--- src/rtl/mem_arbiter.sv ---
// mem_arbiter: shares one single-port memory between instruction fetch and load/store traffic
module mem_arbiter #(
    parameter int ADDR_W          = 6,
    parameter int DATA_W          = 32,
    parameter int MAX_DATA_STREAK = 4
) (
    input  logic              clk,
    input  logic              reset,
    input  logic              fetch_req,
    input  logic [ADDR_W-1:0] fetch_addr,
    output logic              fetch_valid,
    output logic [DATA_W-1:0] fetch_data,
    input  logic              data_req,
    input  logic              data_write,
    input  logic [ADDR_W-1:0] data_addr,
    input  logic [DATA_W-1:0] data_wdata,
    output logic              data_valid,
    output logic [DATA_W-1:0] data_rdata,
    output logic              stall,
    output logic              mem_en,
    output logic              mem_we,
    output logic [ADDR_W-1:0] mem_addr,
    output logic [DATA_W-1:0] mem_wdata,
    input  logic [DATA_W-1:0] mem_rdata,
    output logic [15:0]       fetch_grants,
    output logic [15:0]       data_grants
);
    typedef enum logic [1:0] {IDLE, FETCH_WAIT, DATA_WAIT} state_t;
    state_t     state;
    logic [3:0] streak;
    logic       store_q;
    logic       idle;
    logic       grant_data;
    logic       grant_fetch;
    assign idle        = state == IDLE && !reset;
    assign grant_data  = idle && data_req && !(fetch_req && streak == 4'(MAX_DATA_STREAK));
    assign grant_fetch = idle && fetch_req && !grant_data;
    // memory request from the winner and response steering; reset suppresses grants and valid pulses
    always_comb begin
        mem_en      = grant_data || grant_fetch;
        mem_we      = grant_data && data_write;
        mem_addr    = grant_data ? data_addr : grant_fetch ? fetch_addr : '0;
        mem_wdata   = mem_we ? data_wdata : '0;
        fetch_valid = state == FETCH_WAIT && !reset;
        data_valid  = state == DATA_WAIT && !reset;
        fetch_data  = fetch_valid ? mem_rdata : '0;
        data_rdata  = data_valid && !store_q ? mem_rdata : '0;
        stall       = (fetch_req && !fetch_valid) || (data_req && !data_valid);
    end
    // FSM, anti-starvation streak and saturating grant counters
    always_ff @(posedge clk) begin
        if (reset) begin
            state        <= IDLE;
            streak       <= '0;
            store_q      <= 1'b0;
            fetch_grants <= '0;
            data_grants  <= '0;
        end else begin
            state        <= grant_data ? DATA_WAIT : grant_fetch ? FETCH_WAIT : IDLE;
            streak       <= grant_fetch ? '0 : (grant_data && fetch_req) ? streak + 4'd1 : streak;
            store_q      <= grant_data ? data_write : store_q;
            fetch_grants <= fetch_grants + 16'(grant_fetch && fetch_grants != 16'hFFFF);
            data_grants  <= data_grants + 16'(grant_data && data_grants != 16'hFFFF);
        end
    end
endmodule

--- config.mk ---
export PLATFORM = ihp-sg13g2
export DESIGN_NAME = mem_arbiter
export DESIGN_NICKNAME = d
export VERILOG_FILES = /design/src/rtl/mem_arbiter.sv
export SDC_FILE = /design/constraint.sdc
export NUM_CORES = 1
export LEC_CHECK = 0
export BUFFER_PORTS_ARGS = -buffer_cell sg13g2_buf_2
export CAP_MARGIN = 5
export CORE_MARGIN = 17
export CORE_UTILIZATION = 40
export CTS_BUF_LIST = sg13g2_buf_8
export CTS_CLUSTER_SIZE = 7
export DETAILED_ROUTE_END_ITERATION = 16
export GPL_TIMING_DRIVEN = 1
export PLACE_DENSITY_LB_ADDON = 0.1
export SYNTH_ARGS = -nofsm -noshare
export SYNTH_HDL_FRONTEND = slang
export SYNTH_SLANG_ARGS = --single-unit
export TNS_END_PERCENT = 10
--- constraint.sdc ---
create_clock -name clk -period 1.45 [get_ports clk]
set_input_delay 0.29 -clock clk [delete_from_list [all_inputs] [get_ports clk]]
set_output_delay 0.29 -clock clk [all_outputs]
set_load 0.005 [all_outputs]
Word level (Yosys, flattened, before mapping)
Index checks and enable logic that the tools add are counted.
- register bits: 39
- bits in latches: 0
- bits in writable memories: 0
- memory bits (read-only): 0
- input port bits: 81
- output and inout bits: 139
- logic and storage cells: 47
- memories kept: 0
- add/sub/neg operators: 3
- $mul: 0
- divide/modulo/power cells: 0
- magnitude comparators: 0
- equal/unequal tests: 5
- shift-type cells: 0
- multiplexer cells: 7
- bitwise gates (word level): 0
- reductions and logical operators: 26
- operator list (operator ; number):
    2-to-1 mux 32 bit ; 3
    adder 16 x 1 -> 16 bit ; 2
    != test 16 bit (second input constant) ; 2
    logical AND 1 bit ; 15
    2-to-1 mux 6 bit ; 2
    zero test 1 bit ; 6
    adder 4 x 1 -> 4 bit (second input constant) ; 1
    equality test 4 x 3 -> 1 bit (second input constant) ; 1
    OR reduction 2 bit ; 2
    equality test 2 x 1 -> 1 bit (second input constant) ; 1
    equality test 2 bit (second input constant) ; 1
    zero test 2 bit ; 1
    logical OR 1 bit ; 2
    2-to-1 mux 2 bit ; 1
    2-to-1 mux 1 bit ; 1

Longest topological paths before layout
Gate-level depths: netlist of the first run.
- depth in word-level cells: 8
- gate-level depth with buffers: 10
- depth with buffers taken out: 6

Worst setup path after synthesis of the first run
OpenSTA, ideal clock, no wires.
- path type: input to output
- start: input reset
- end: output mem_wdata[22]
- data arrival time: 1160 ps
- data required time: 1160 ps
- slack: 0 ps
- stages on the path: 10
- buffers on the path: 4
- cells stage by stage: buf_4 > nor3_2 > and2_1 > buf_2 > and2_1 > buf_8 > nand2_2 > inv_2 > buf_2 > and2_1
- word-level cells in the longest chain between the ends: 6
- ends and longest elaborated chain (element ; RTL line ; text):
    start, declared ; 8 ; input logic reset,
    zero test 1 bit ; 35 ; assign idle = state == IDLE && !reset;
    logical AND 1 bit ; 35 ;
    logical AND 1 bit (2 in series) ; 36 ; assign grant_data = idle && data_req && !(fetch_req && streak == 4'(MAX_DATA_STREAK));
    logical AND 1 bit ; 41 ; mem_we = grant_data && data_write;
    via mem_we ; 21 ; output logic mem_we,
    2-to-1 mux 32 bit ; 43 ; mem_wdata = mem_we ? data_wdata : '0;
    end, declared ; 23 ; output logic [DATA_W-1:0] mem_wdata,
The timed path passes the listed nets, and every way through them passes these cells.

Final worst setup path of the first run
- start: register streak[1]
- end: output mem_wdata[8]
- word-level cells in the longest chain between the ends: 6
- ends and longest elaborated chain (element ; RTL line ; text):
    start, declared ; 30 ; logic [3:0] streak;
    start signal, assigned ; 60 ; streak <= grant_fetch ? '0 : (grant_data && fetch_req) ? streak + 4'd1 : streak;
    equality test 4 x 3 -> 1 bit ; 36 ;
    logical AND 1 bit ; 36 ;
    zero test 1 bit ; 36 ;
    logical AND 1 bit ; 36 ;
    logical AND 1 bit ; 41 ;
    2-to-1 mux 32 bit ; 43 ;
Every way passes these cells.

==> results of run 1 <==
-- power breakdown --
part           switching (mW)  internal (mW)  total, mW
logic                   0.132          0.155      0.288
clock network           0.286          0.457      0.743
registers             0.00584           1.47       1.48
-- timing repair --
action                                  in CTS  in global routing
endpoints found under the setup margin      35                 68
gates resized for setup                      8                 13
setup buffers                                0                  6
hold buffers                                 0                  0
pin swaps                                    2                 13
-- critical path, stage by stage, from the launching register on --
cell      delay, ns
dfrbpq_2       0.19
or2_1          0.13
or3_1          0.17
and2_1         0.10
nand2_2        0.05
inv_4          0.04
buf_16         0.08
buf_16         0.07
and2_1         0.07
buf_2          0.07
-- layer usage --
metal   track usage [%]  vias to the layer above
Metal1                -                     1788
Metal2             27.3                     1535
Metal3             14.8                       49
Metal4                0                        0
Metal5                0                        -
-- flip-flops by register name, indices dropped and copies added (netlist names) --
name          count
data_grants      16
fetch_grants     16
streak            4
state             2
store_q           1
-- cells by family (layout without fill, tap and decap cells) --
group,Yosys count,count (layout),synth area share (%)
simple gates,209,209,39.7
buf+inv,51,322,7.40
flops,39,39,38.6
compound gates,37,37,7.87
mux,11,11,4.03
xor+xnor,8,8,2.34
other cells,1,39,0.146
-- synth_stat cells (all sizes together) --
cell	count	area (um2)
a21o	4	50.8
a21oi	15	158
a221oi	1	14.5
a22oi	7	75.9
and2	106	962
and3	2	25.4
and4	6	87.1
buf	21	201
dfrbpq	39	1910
inv	30	165
mux2	11	200
nand2	7	54.4
nand2b	2	18.1
nand3	16	145
nand3b	1	12.7
nand4	14	152
nor2	24	174
nor2b	7	63.5
nor3	13	132
nor4	4	54.4
o21ai	10	90.7
or2	2	18.1
or3	5	65.3
tiehi	1	7.26
xnor2	1	14.5
xor2	7	102
-- worst paths after layout --
kind,from,to,cells past startpoint
worst max-delay path,streak[1],mem_wdata[8],9
worst min-delay path,data_grants[7],data_grants[7],2
worst max register to register,data_grants[3],data_grants[10],6
worst min register to register,data_grants[7],data_grants[7],2
-- cell usage in the layout, fill, tap and decap left out, drive strengths merged, types with 4 or more instances in the layout --
cell type,n
a21o,4
a21oi,15
a22oi,7
and2,106
and4,6
buf,291
dfrbpq,39
inv,31
mux2,11
nand2,7
nand3,16
nand4,14
nor2,24
nor2b,7
nor3,13
nor4,4
o21ai,10
or3,5
tiehi,39
xor2,7
-- cell type report --
| type | count | share of cell area [%] |
|---|---|---|
| clock buffer | 9 | 2.67 |
| clock inverter | 1 | 0.0686 |
| inverter | 30 | 2.13 |
| multi-input combinational | 265 | 34.0 |
| sequential | 39 | 24.2 |
| tie | 39 | 3.57 |
| timing repair buffer | 282 | 33.4 |
-- through the flow --
| stage | hold WS, ns | cells | utilization (%) |
|---|---|---|---|
| final | 0.317 | 665 | 67.6 |
| after global routing | 0.324 | 665 | 67.6 |
| after CTS | 0.317 | 659 | 66.4 |
| after detailed placement | 0.309 | 649 | 64.4 |
| after global placement | 0.287 | 648 | 64.3 |
| after floorplan | 0.281 | 394 | - |
==> metrics.md, run 1 <==
| Metric | Value |
|---|---|
| Via-per-instance ratio | 5.07 |
| Drc violations | 0 |
| Post-Place Worst Slack | -0.0343 ns |
| Critical path arrival | 1.14 ns |
| Die height | approximately 150 um |
| Placeable Area | between 10000 and 15000 um2 |
| Metal3 wire len | between 6000 and 7000 um |
| First-pass GRT wire length | 24100 um |
| Starting DRT DRC Count | approximately 190 |
| Tcrit/Tclk final | between 90% and 100% |
| Final setup TNS | 0 ns |
| Max VDD drop | ~4200 uV |
| Worst-margin pin slew | 0.235 ns |
| IO buf count | 219 |
| Post-Syn Area | 4960 um2 |
| Area of the multi-input gates | 2700 um2 |
| RSZ-0062 raised after global routing | true |
| R2r setup slk | 0.10 ns |
| Synth warn | 1 |
| Status | complete, no violations |
| Sequential element share of the synthesized area | around two fifths |
| Via count of the first global-routing pass | 3285 |
| Final setup viols | 0 |
| Max-fanout violation count | 0 |
| N_diodes | 0 |
| Detail Placement HPWL | 14100 um |
| Nets | roughly 750 |
| Clk sink count | 39 |
| Gpl congestion | between 0.6 and 0.7 |
| Metal4 routed WL | 280 um |
| Hold/Removal Path Class | flip-flop to flip-flop |
| Final min period | 1.43 ns |
| Routed wire length | between 15000 and 20000 um |
| Clock Path Buffers | 2 |
| Fin area | 7940 um2 |
| Die ar. | 21100 um2 |
| Initial core utilization | 42.2% |
| Cell Area, Placed | 7560 um2 |
| Filler instances | between 600 and 700 |
| TritonCTS Buffers | 9 |
| Pwr Density | around 320 nW/um2 |
| Die width | 145 um |
| Slew Viols, Final | 0 |
| Vias | 3372 |
| Required time worst endpoint | 1.16 ns |
| Crit Path Max Fanout | 8 |
| Post-Syn Instances | around 360 |
| Synthesized area per cell | 13.9 um2 |
| Num tapcells | 0 |
| Overall power | between 2 and 3 mW |
| Clock transition at path regs | 0.03 ns |
| Max-cap violations | 0 |
| Layout area overhead | 60.2% |
| Unique masters post-synth | 35 |
| Static Leak | ~280 nW |
| Flops & latches, synth | 39 |
| Max frequency | around 700 MHz |
| Max Used Layer | Metal4 |
| Final ANT Viol Nets | 0 |
| Largest net degree at the start of global routing | 9 |
| Worst Setup Path Type | flip-flop to output port |
| Final hold vios | 0 |
| DR WL/cell | 24.7 um |
| Metal2 wire length | approximately 9600 um |
| Clock Latency Late Sink | between 0.15 and 0.2 ns |
| Worst Skew | 0.00197 ns |
| Initial DRT Pass Iterations | 4 |
| Share of cells above drive strength 1 | 40.8% |
| Gr ovfl total | 0 |
| CTS Root Cell | buf_8 |
| GRT Total Usage | 10.1% |
| CTS H-tree lvls | 3 |
| I/O pin total | 220 |
| CP Launch Type | flip-flop |
| Row cnt | 28 |
| FF/Latch Area | roughly 1900 um2 |
| CTS tree | built |
| Setup WS post-layout | 0.0180 ns |
| Relative slew slack | 90.6% |
| Initial antenna violation count | 0 |
| Worst Setup End Kind | output port |
Power figures use the tool's default switching activity.
==> inputs of run 2 (changes only) <==
--- a/config.mk
+++ b/config.mk
@@ -14,6 +14,7 @@
 export DETAILED_ROUTE_END_ITERATION = 16
 export GPL_TIMING_DRIVEN = 1
 export PLACE_DENSITY_LB_ADDON = 0.1
+export SETUP_SLACK_MARGIN = 0.1
 export SYNTH_ARGS = -nofsm -noshare
 export SYNTH_HDL_FRONTEND = slang
 export SYNTH_SLANG_ARGS = --single-unit
==> run 2 against run 1 <==
Against the previous run: non-clock buffer count shrank 1; clock skew grew 0.0021 ns; critical endpoint is now mem_wdata[26]; sequential cell count is the same; first-iteration DRC count shrank 4.8%; clock power shrank 2%.
==> metrics.md, run 2 (synthesized netlist as in run 1, its figures left out) <==
| Metric | Value |
|---|---|
| Status | complete, no violations (unchanged) |
| Top flop regs | data_grants x16, fetch_grants x16, streak x4 (unchanged) |
| Clock Latency Late Sink | 0.17 ns (about the same) |
| Flop pwr share | 59.1% (was 58.9%) |
| GRT Total Usage | 10.0% (was 10.1%) |
| R2R cell count | 9 (was 6) |
| Max frequency | 728 MHz (was 698 MHz) |
| IO buf count | 219 (unchanged) |
| Relative slew slack | 85.5% (was 90.6%) |
| Vias | 3346 (was 3372) |
| Detail Placement HPWL | 13700 um (was 14100 um) |
| Layout area overhead | 62.7% (was 60.2%) |
| Die width | 145 um (unchanged) |
| Routed wire length | 16100 um (was 16400 um) |
| Drc violations | 0 (unchanged) |
| Int Power | 2.09 mW (was 2.08 mW) |
| Num tapcells | 0 (unchanged) |
| Sw frac | 16.3% (was 16.9%) |
| Share of cells above drive strength 1 | 42.9% (was 40.8%) |
| Crit Path Max Fanout | 7 (was 8) |
| Gate power share | 11.9% (was 11.5%) |
| N_diodes | 0 (unchanged) |
| Gpl congestion | 0.611 (was 0.618) |
| Clock Path Buffers | 2 (unchanged) |
| Sw Pwr | 0.407 mW (was 0.424 mW) |
| Hold path start | data_grants[7] (unchanged) |
| Tcrit/Tclk final | 94.7% (was 98.8%) |
| CTS H-tree lvls | 3 (unchanged) |
| Die ar. | 21100 um2 (unchanged) |
| Max-cap violations | 0 (unchanged) |
| Clk sink count | 39 (unchanged) |
| Clock Power Share | 29.0% (was 29.6%) |
| Die height | 145 um (unchanged) |
| Final setup viols | 0 (unchanged) |
| Final Core Density | 68.7% (was 67.6%) |
| Largest net degree at the start of global routing | 9 (unchanged) |
| Nets | 746 (was 747) |
| TritonCTS Buffers | 9 (unchanged) |
| Min-Delay Endpoint | data_grants[7] (unchanged) |
| Starting DRT DRC Count | 177 (was 186) |
| Commonest cells after routing, fill and taps aside | buf_2 (225), and2_1 (104), tiehi (39) (was buf_2 (233), and2_1 (105), tiehi (39), buf_1 (39), dfrbpq_1 (35)) |
| Worst Setup End Kind | output port (unchanged) |
| Slew Viols, Final | 0 (unchanged) |
| DR WL/cell | 24.2 um (was 24.7 um) |
| Clock transition at path regs | 0.03 ns (about the same) |
| Worst Setup Path Type | input pin to output port (was flip-flop to output port) |
| Initial antenna violation count | 0 (unchanged) |
| R2R Path Start | state[1] (was data_grants[3]) |
| Final hold vios | 0 (unchanged) |
| Max VDD drop | 7540 uV (was 4220 uV) |
| Critical path arrival | 1.08 ns (was 1.14 ns) |
| Initial DRT Pass Iterations | 4 (unchanged) |
| CTS Root Cell | buf_8 (unchanged) |
| Reg-to-reg endpoint | data_grants[13] (was data_grants[10]) |
| Initial core utilization | 42.2% (unchanged) |
| Via-per-instance ratio | 5.04 (was 5.07) |
| Placeable Area | 11700 um2 (unchanged) |
| Via count of the first global-routing pass | 3242 (was 3285) |
| Worst Skew | 0.00409 ns (was 0.00197 ns) |
| Required time worst endpoint | 1.16 ns (about the same) |
| RSZ-0062 raised after global routing | true (unchanged) |
| First-pass GRT wire length | 23500 um (was 24100 um) |
| Static Leak | 287 nW (was 282 nW) |
| Final ANT Viol Nets | 0 (unchanged) |
| Max-fanout violation count | 0 (unchanged) |
| Most common cell after layout, fill and taps aside | buf_2 (unchanged) |
| Pwr Density | 310 nW/um2 (was 316 nW/um2) |
| Final min period | 1.37 ns (was 1.43 ns) |
| I/O pin total | 220 (unchanged) |
| Hold depth | 2 (unchanged) |
| R2r setup slk | 0.08 ns (was 0.10 ns) |
| Gr ovfl total | 0 (unchanged) |
| Row cnt | 28 (unchanged) |
| CP Launch Type | input pin (was flip-flop) |
| Worst-margin pin slew | 0.363 ns (was 0.235 ns) |
| Overall power | 2.50 mW (was 2.51 mW) |
| CTS tree | built (unchanged) |
| Hold/Removal Path Class | flip-flop to flip-flop (unchanged) |
==> run 2: final cells by class <==
cell class	count	area (um2)
clock inverters	1	5.44
multi-input cells	265	2740
repair buffers	281	2720
clock buffers	9	212
flip-flops and latches	39	1930
fillers	617	3670
tie cells	39	283
inverters	30	169
==> run 2: worst max-delay path, stage by stage <==
cell     delay [ns]
buf_8          0.06
nor3_2         0.10
and2_1         0.12
and2_2         0.12
nand2_2        0.07
inv_4          0.07
buf_8          0.09
and2_1         0.08
buf_2          0.08
==> run 2: timing repair <==
action	CTS	global route
pin swaps	7	27
hold endpoints to repair	0	0
setup endpoints to repair	69	109
hold buffers	0	0
setup buffers	8	2
gates resized for setup	21	37
gates cloned	0	0
==> run 2: power groups by stage <==
stage / registers, mW / logic (mW) / clock network [mW]
after detailed placement: 1.49 / 0.265 / 0
after CTS: 1.48 / 0.281 / 0.741
after global routing: 1.48 / 0.326 / 0.789
final: 1.48 / 0.298 / 0.726
after global placement: 1.49 / 0.260 / 0
after floorplan: 1.49 / 0.108 / 0
==> run 2: per-layer routing <==
layer   global-route usage, %  vias to the layer above  routed length, um
Metal1                      -                     1788                  -
Metal2                   27.5                     1499               9620
Metal3                   14.2                       59               6090
Metal4                      0                        0                349
Metal5                      0                        -                  0
==> run 2: worst max-delay path by stage <==
stage / start / slack [ns] / end / cells past startpoint
2_1_floorplan: reset / 0.07 / mem_wdata[22] / 10
3_3_place_gp: reset / 0.05 / data_grants[11] / 8
3_5_place_dp: reset / -0.003 / data_grants[2] / 8
4_1_cts: state[1] / 0.06 / mem_wdata[26] / 8
5_1_grt: state[1] / -0.02 / mem_wdata[1] / 8
6_report: reset / 0.08 / mem_wdata[26] / 9
==> run 2: stage by stage <==
stage | TNS, ns | instances | setup WS (ns) | instance area, um2 | hold WS [ns]
floorplan | 0 | 394 | 0.0731 | 5310 | 0.281
global placement | 0 | 644 | 0.0507 | 7450 | 0.298
detailed placement | -0.00264 | 644 | -0.00264 | 7450 | 0.300
CTS | 0 | 662 | 0.0609 | 7860 | 0.310
global route | -0.227 | 664 | -0.0179 | 8060 | 0.328
finish | 0 | 664 | 0.0767 | 8060 | 0.309
==> inputs of run 3 (changes only) <==
--- a/config.mk
+++ b/config.mk
@@ -14,6 +14,7 @@
 export DETAILED_ROUTE_END_ITERATION = 16
 export GPL_TIMING_DRIVEN = 1
 export PLACE_DENSITY_LB_ADDON = 0.1
+export RECOVER_POWER = 50
 export SETUP_SLACK_MARGIN = 0.1
 export SYNTH_ARGS = -nofsm -noshare
 export SYNTH_HDL_FRONTEND = slang
==> run 3 against run 2 <==
Against the previous run: core utilization decreased by 0.53 points; via count increased by 0.33%; fmax decreased by 0.16%; design area decreased by 0.77%; routed wire length decreased by 0.26%; critical path type is now flip-flop to flip-flop; critical endpoint is now data_grants[13]; largest cell class unchanged.
==> metrics.md, run 3 (synthesized netlist as in run 1, its figures left out) <==
| Metric | Value |
|---|---|
| Status | complete, no violations (unchanged) |
| Hold/Removal Path Class | flip-flop to flip-flop (unchanged) |
| Top delay family on crit path | simple AND/OR/NAND/NOR gates (unchanged) |
| Metal3 wire len | 6110 um (was 6090 um) |
| Max frequency | 727 MHz (was 728 MHz) |
| Clock Path Buffers | 2 (unchanged) |
| Relative slew slack | 85.4% (was 85.5%) |
| Clock Latency Late Sink | 0.17 ns (about the same) |
| Clock transition at path regs | 0.03 ns (about the same) |
| Gr ovfl total | 0 (unchanged) |
| Starting DRT DRC Count | 177 (unchanged) |
| Clk sink count | 39 (unchanged) |
| Final setup TNS | 0 ns (unchanged) |
| CTS H-tree lvls | 3 (unchanged) |
| Via count of the first global-routing pass | 3242 (unchanged) |
| Metal2 wire length | 9590 um (was 9620 um) |
| Top flop regs | data_grants x16, fetch_grants x16, streak x4 (unchanged) |
| Placed cell count | 644 (unchanged) |
| N_diodes | 0 (unchanged) |
| Detail Placement HPWL | 13700 um (unchanged) |
| Share of cells above drive strength 1 | 38.1% (was 42.9%) |
| Required time worst endpoint | 1.50 ns (was 1.16 ns) |
| Final setup viols | 0 (unchanged) |
| Final Core Density | 68.2% (was 68.7%) |
| Initial DRT Pass Iterations | 6 (was 4) |
| IO buf count | 219 (unchanged) |
| Drc violations | 0 (unchanged) |
| Max VDD drop | 7190 uV (was 7540 uV) |
| Die height | 145 um (unchanged) |
| Die ar. | 21100 um2 (unchanged) |
| Max-fanout violation count | 0 (unchanged) |
| I/O pin total | 220 (unchanged) |
| Placeable Area | 11700 um2 (unchanged) |
| TritonCTS Buffers | 9 (unchanged) |
| CTS tree | built (unchanged) |
| Initial core utilization | 42.2% (unchanged) |
| Critical path arrival | 1.43 ns (was 1.08 ns) |
| RSZ-0062 raised after global routing | true (unchanged) |
| DR WL/cell | 24.1 um (was 24.2 um) |
| Hold slack | 0.308 ns (was 0.309 ns) |
| Worst-margin pin slew | 0.366 ns (was 0.363 ns) |
| Cts hold-fix bufs | 0 (unchanged) |
| Gpl congestion | 0.611 (unchanged) |
| Worst Setup End Kind | flip-flop (was output port) |
| Buf/Inv on CP | 1 (was 4) |
| Final ANT Viol Nets | 0 (unchanged) |
| GRT Total Usage | 10.0% (unchanged) |
| Initial antenna violation count | 0 (unchanged) |
| Max stage delay on crit path | 0.22 ns (was 0.12 ns) |
| Critical path's slowest cell | and4_2 (was and2_1) |
| Commonest cells after routing, fill and taps aside | buf_2 (198), and2_1 (104), buf_1 (65) (was buf_2 (225), and2_1 (104), tiehi (39)) |
| Vias | 3357 (was 3346) |
| Crit Path Max Fanout | 6 (was 7) |
| Layout area overhead | 61.5% (was 62.7%) |
| Tcrit/Tclk final | 94.9% (was 94.7%) |
| Die width | 145 um (unchanged) |
| Pwr Density | 312 nW/um2 (was 310 nW/um2) |
| Final Non-Filler Cells | 664 (unchanged) |
| Via-per-instance ratio | 5.06 (was 5.04) |
| Metal4 routed WL | 310 um (was 349 um) |
| CTS Root Cell | buf_8 (unchanged) |
| Num tapcells | 0 (unchanged) |
| Most common cell after layout, fill and taps aside | buf_2 (unchanged) |
| Routed wire length | 16000 um (was 16100 um) |
| Slew Viols, Final | 0 (unchanged) |
| CP Launch Type | flip-flop (was input pin) |
| Max-cap violations | 0 (unchanged) |
| Row cnt | 28 (unchanged) |
| Final min period | 1.38 ns (was 1.37 ns) |
| Worst Setup Path Type | flip-flop to flip-flop (was input pin to output port) |
| First-pass GRT wire length | 23500 um (unchanged) |
| Largest net degree at the start of global routing | 9 (unchanged) |
| Final hold vios | 0 (unchanged) |
| Nets | 746 (unchanged) |
| Worst Skew | 0.00290 ns (was 0.00409 ns) |
| Critical-path cell list | and4_2 -> and4_1 -> nand4_1 -> buf_4 -> nor4_2 -> mux2_1 (was buf_8 -> nor3_2 -> and2_1 -> and2_2 -> nand2_2 -> inv_4 -> buf_8 -> and2_1 -> buf_2) |
| Static Leak | 286 nW (was 287 nW) |
[run 3: changes by cell type in the layout (fill, tap and decap cells not counted)]
| cell | change |
|---|---|
| nand2b_2 | -1 |
| buf_2 | -27 |
| nand2b_1 | +1 |
| dfrbpq_1 | +4 |
| dfrbpq_2 | -4 |
| buf_1 | +27 |
[run 3: worst paths after layout]
check / slack [ns] / cells after the start / startpoint / end
worst min register to register: 0.31 / 2 / fetch_grants[15] / fetch_grants[15]
worst max-delay path: 0.07 / 6 / data_grants[2] / data_grants[13]
worst min-delay path: 0.31 / 2 / fetch_grants[15] / fetch_grants[15]
worst max register to register: 0.07 / 6 / data_grants[2] / data_grants[13]
[run 3: stage by stage]
stage,setup slack (ns),total power [mW],instance area (um2)
after floorplan,0.0731,1.60,5310
after CTS,0.0609,2.50,7860
final,0.0746,2.50,8000
after global routing,-0.0199,2.59,8000
after detailed placement,-0.00264,1.75,7450
after global placement,0.0507,1.75,7450
[run 3: worst min-delay path, stage by stage, from the launching register on]
cell and delay, ns:
dfrbpq_1 0.18, inv_1 0.04, a21oi_1 0.05
[run 3: layout make-up]
| type | count | area, um2 |
|---|---|---|
| fillers | 637 | 3730 |
| inverters | 30 | 169 |
| flip-flops and latches | 39 | 1920 |
| clock inverters | 1 | 5.44 |
| multi-input cells | 265 | 2740 |
| clock buffers | 9 | 212 |
| repair buffers | 281 | 2670 |
| tie cells | 39 | 283 |
[run 3: routing by layer]
layer | GRT usage [%] | up-vias | part of all wire, %
Metal5 | 0 | - | 0
Metal4 | 0 | 0 | 1.9
Metal3 | 14.2 | 63 | 38
Metal2 | 27.5 | 1503 | 60
Metal1 | - | 1791 | -
[run 3: repair_timing]
item	CTS	global route
pin swaps	7	27
gates resized for setup	21	37
endpoints found under the setup margin	69	109
setup buffers	8	2
[run 3: power by group]
group          total [mW]  internal, mW  switching [mW]
logic               0.296         0.164           0.133
registers            1.48          1.47         0.00511
clock network       0.725         0.457           0.269
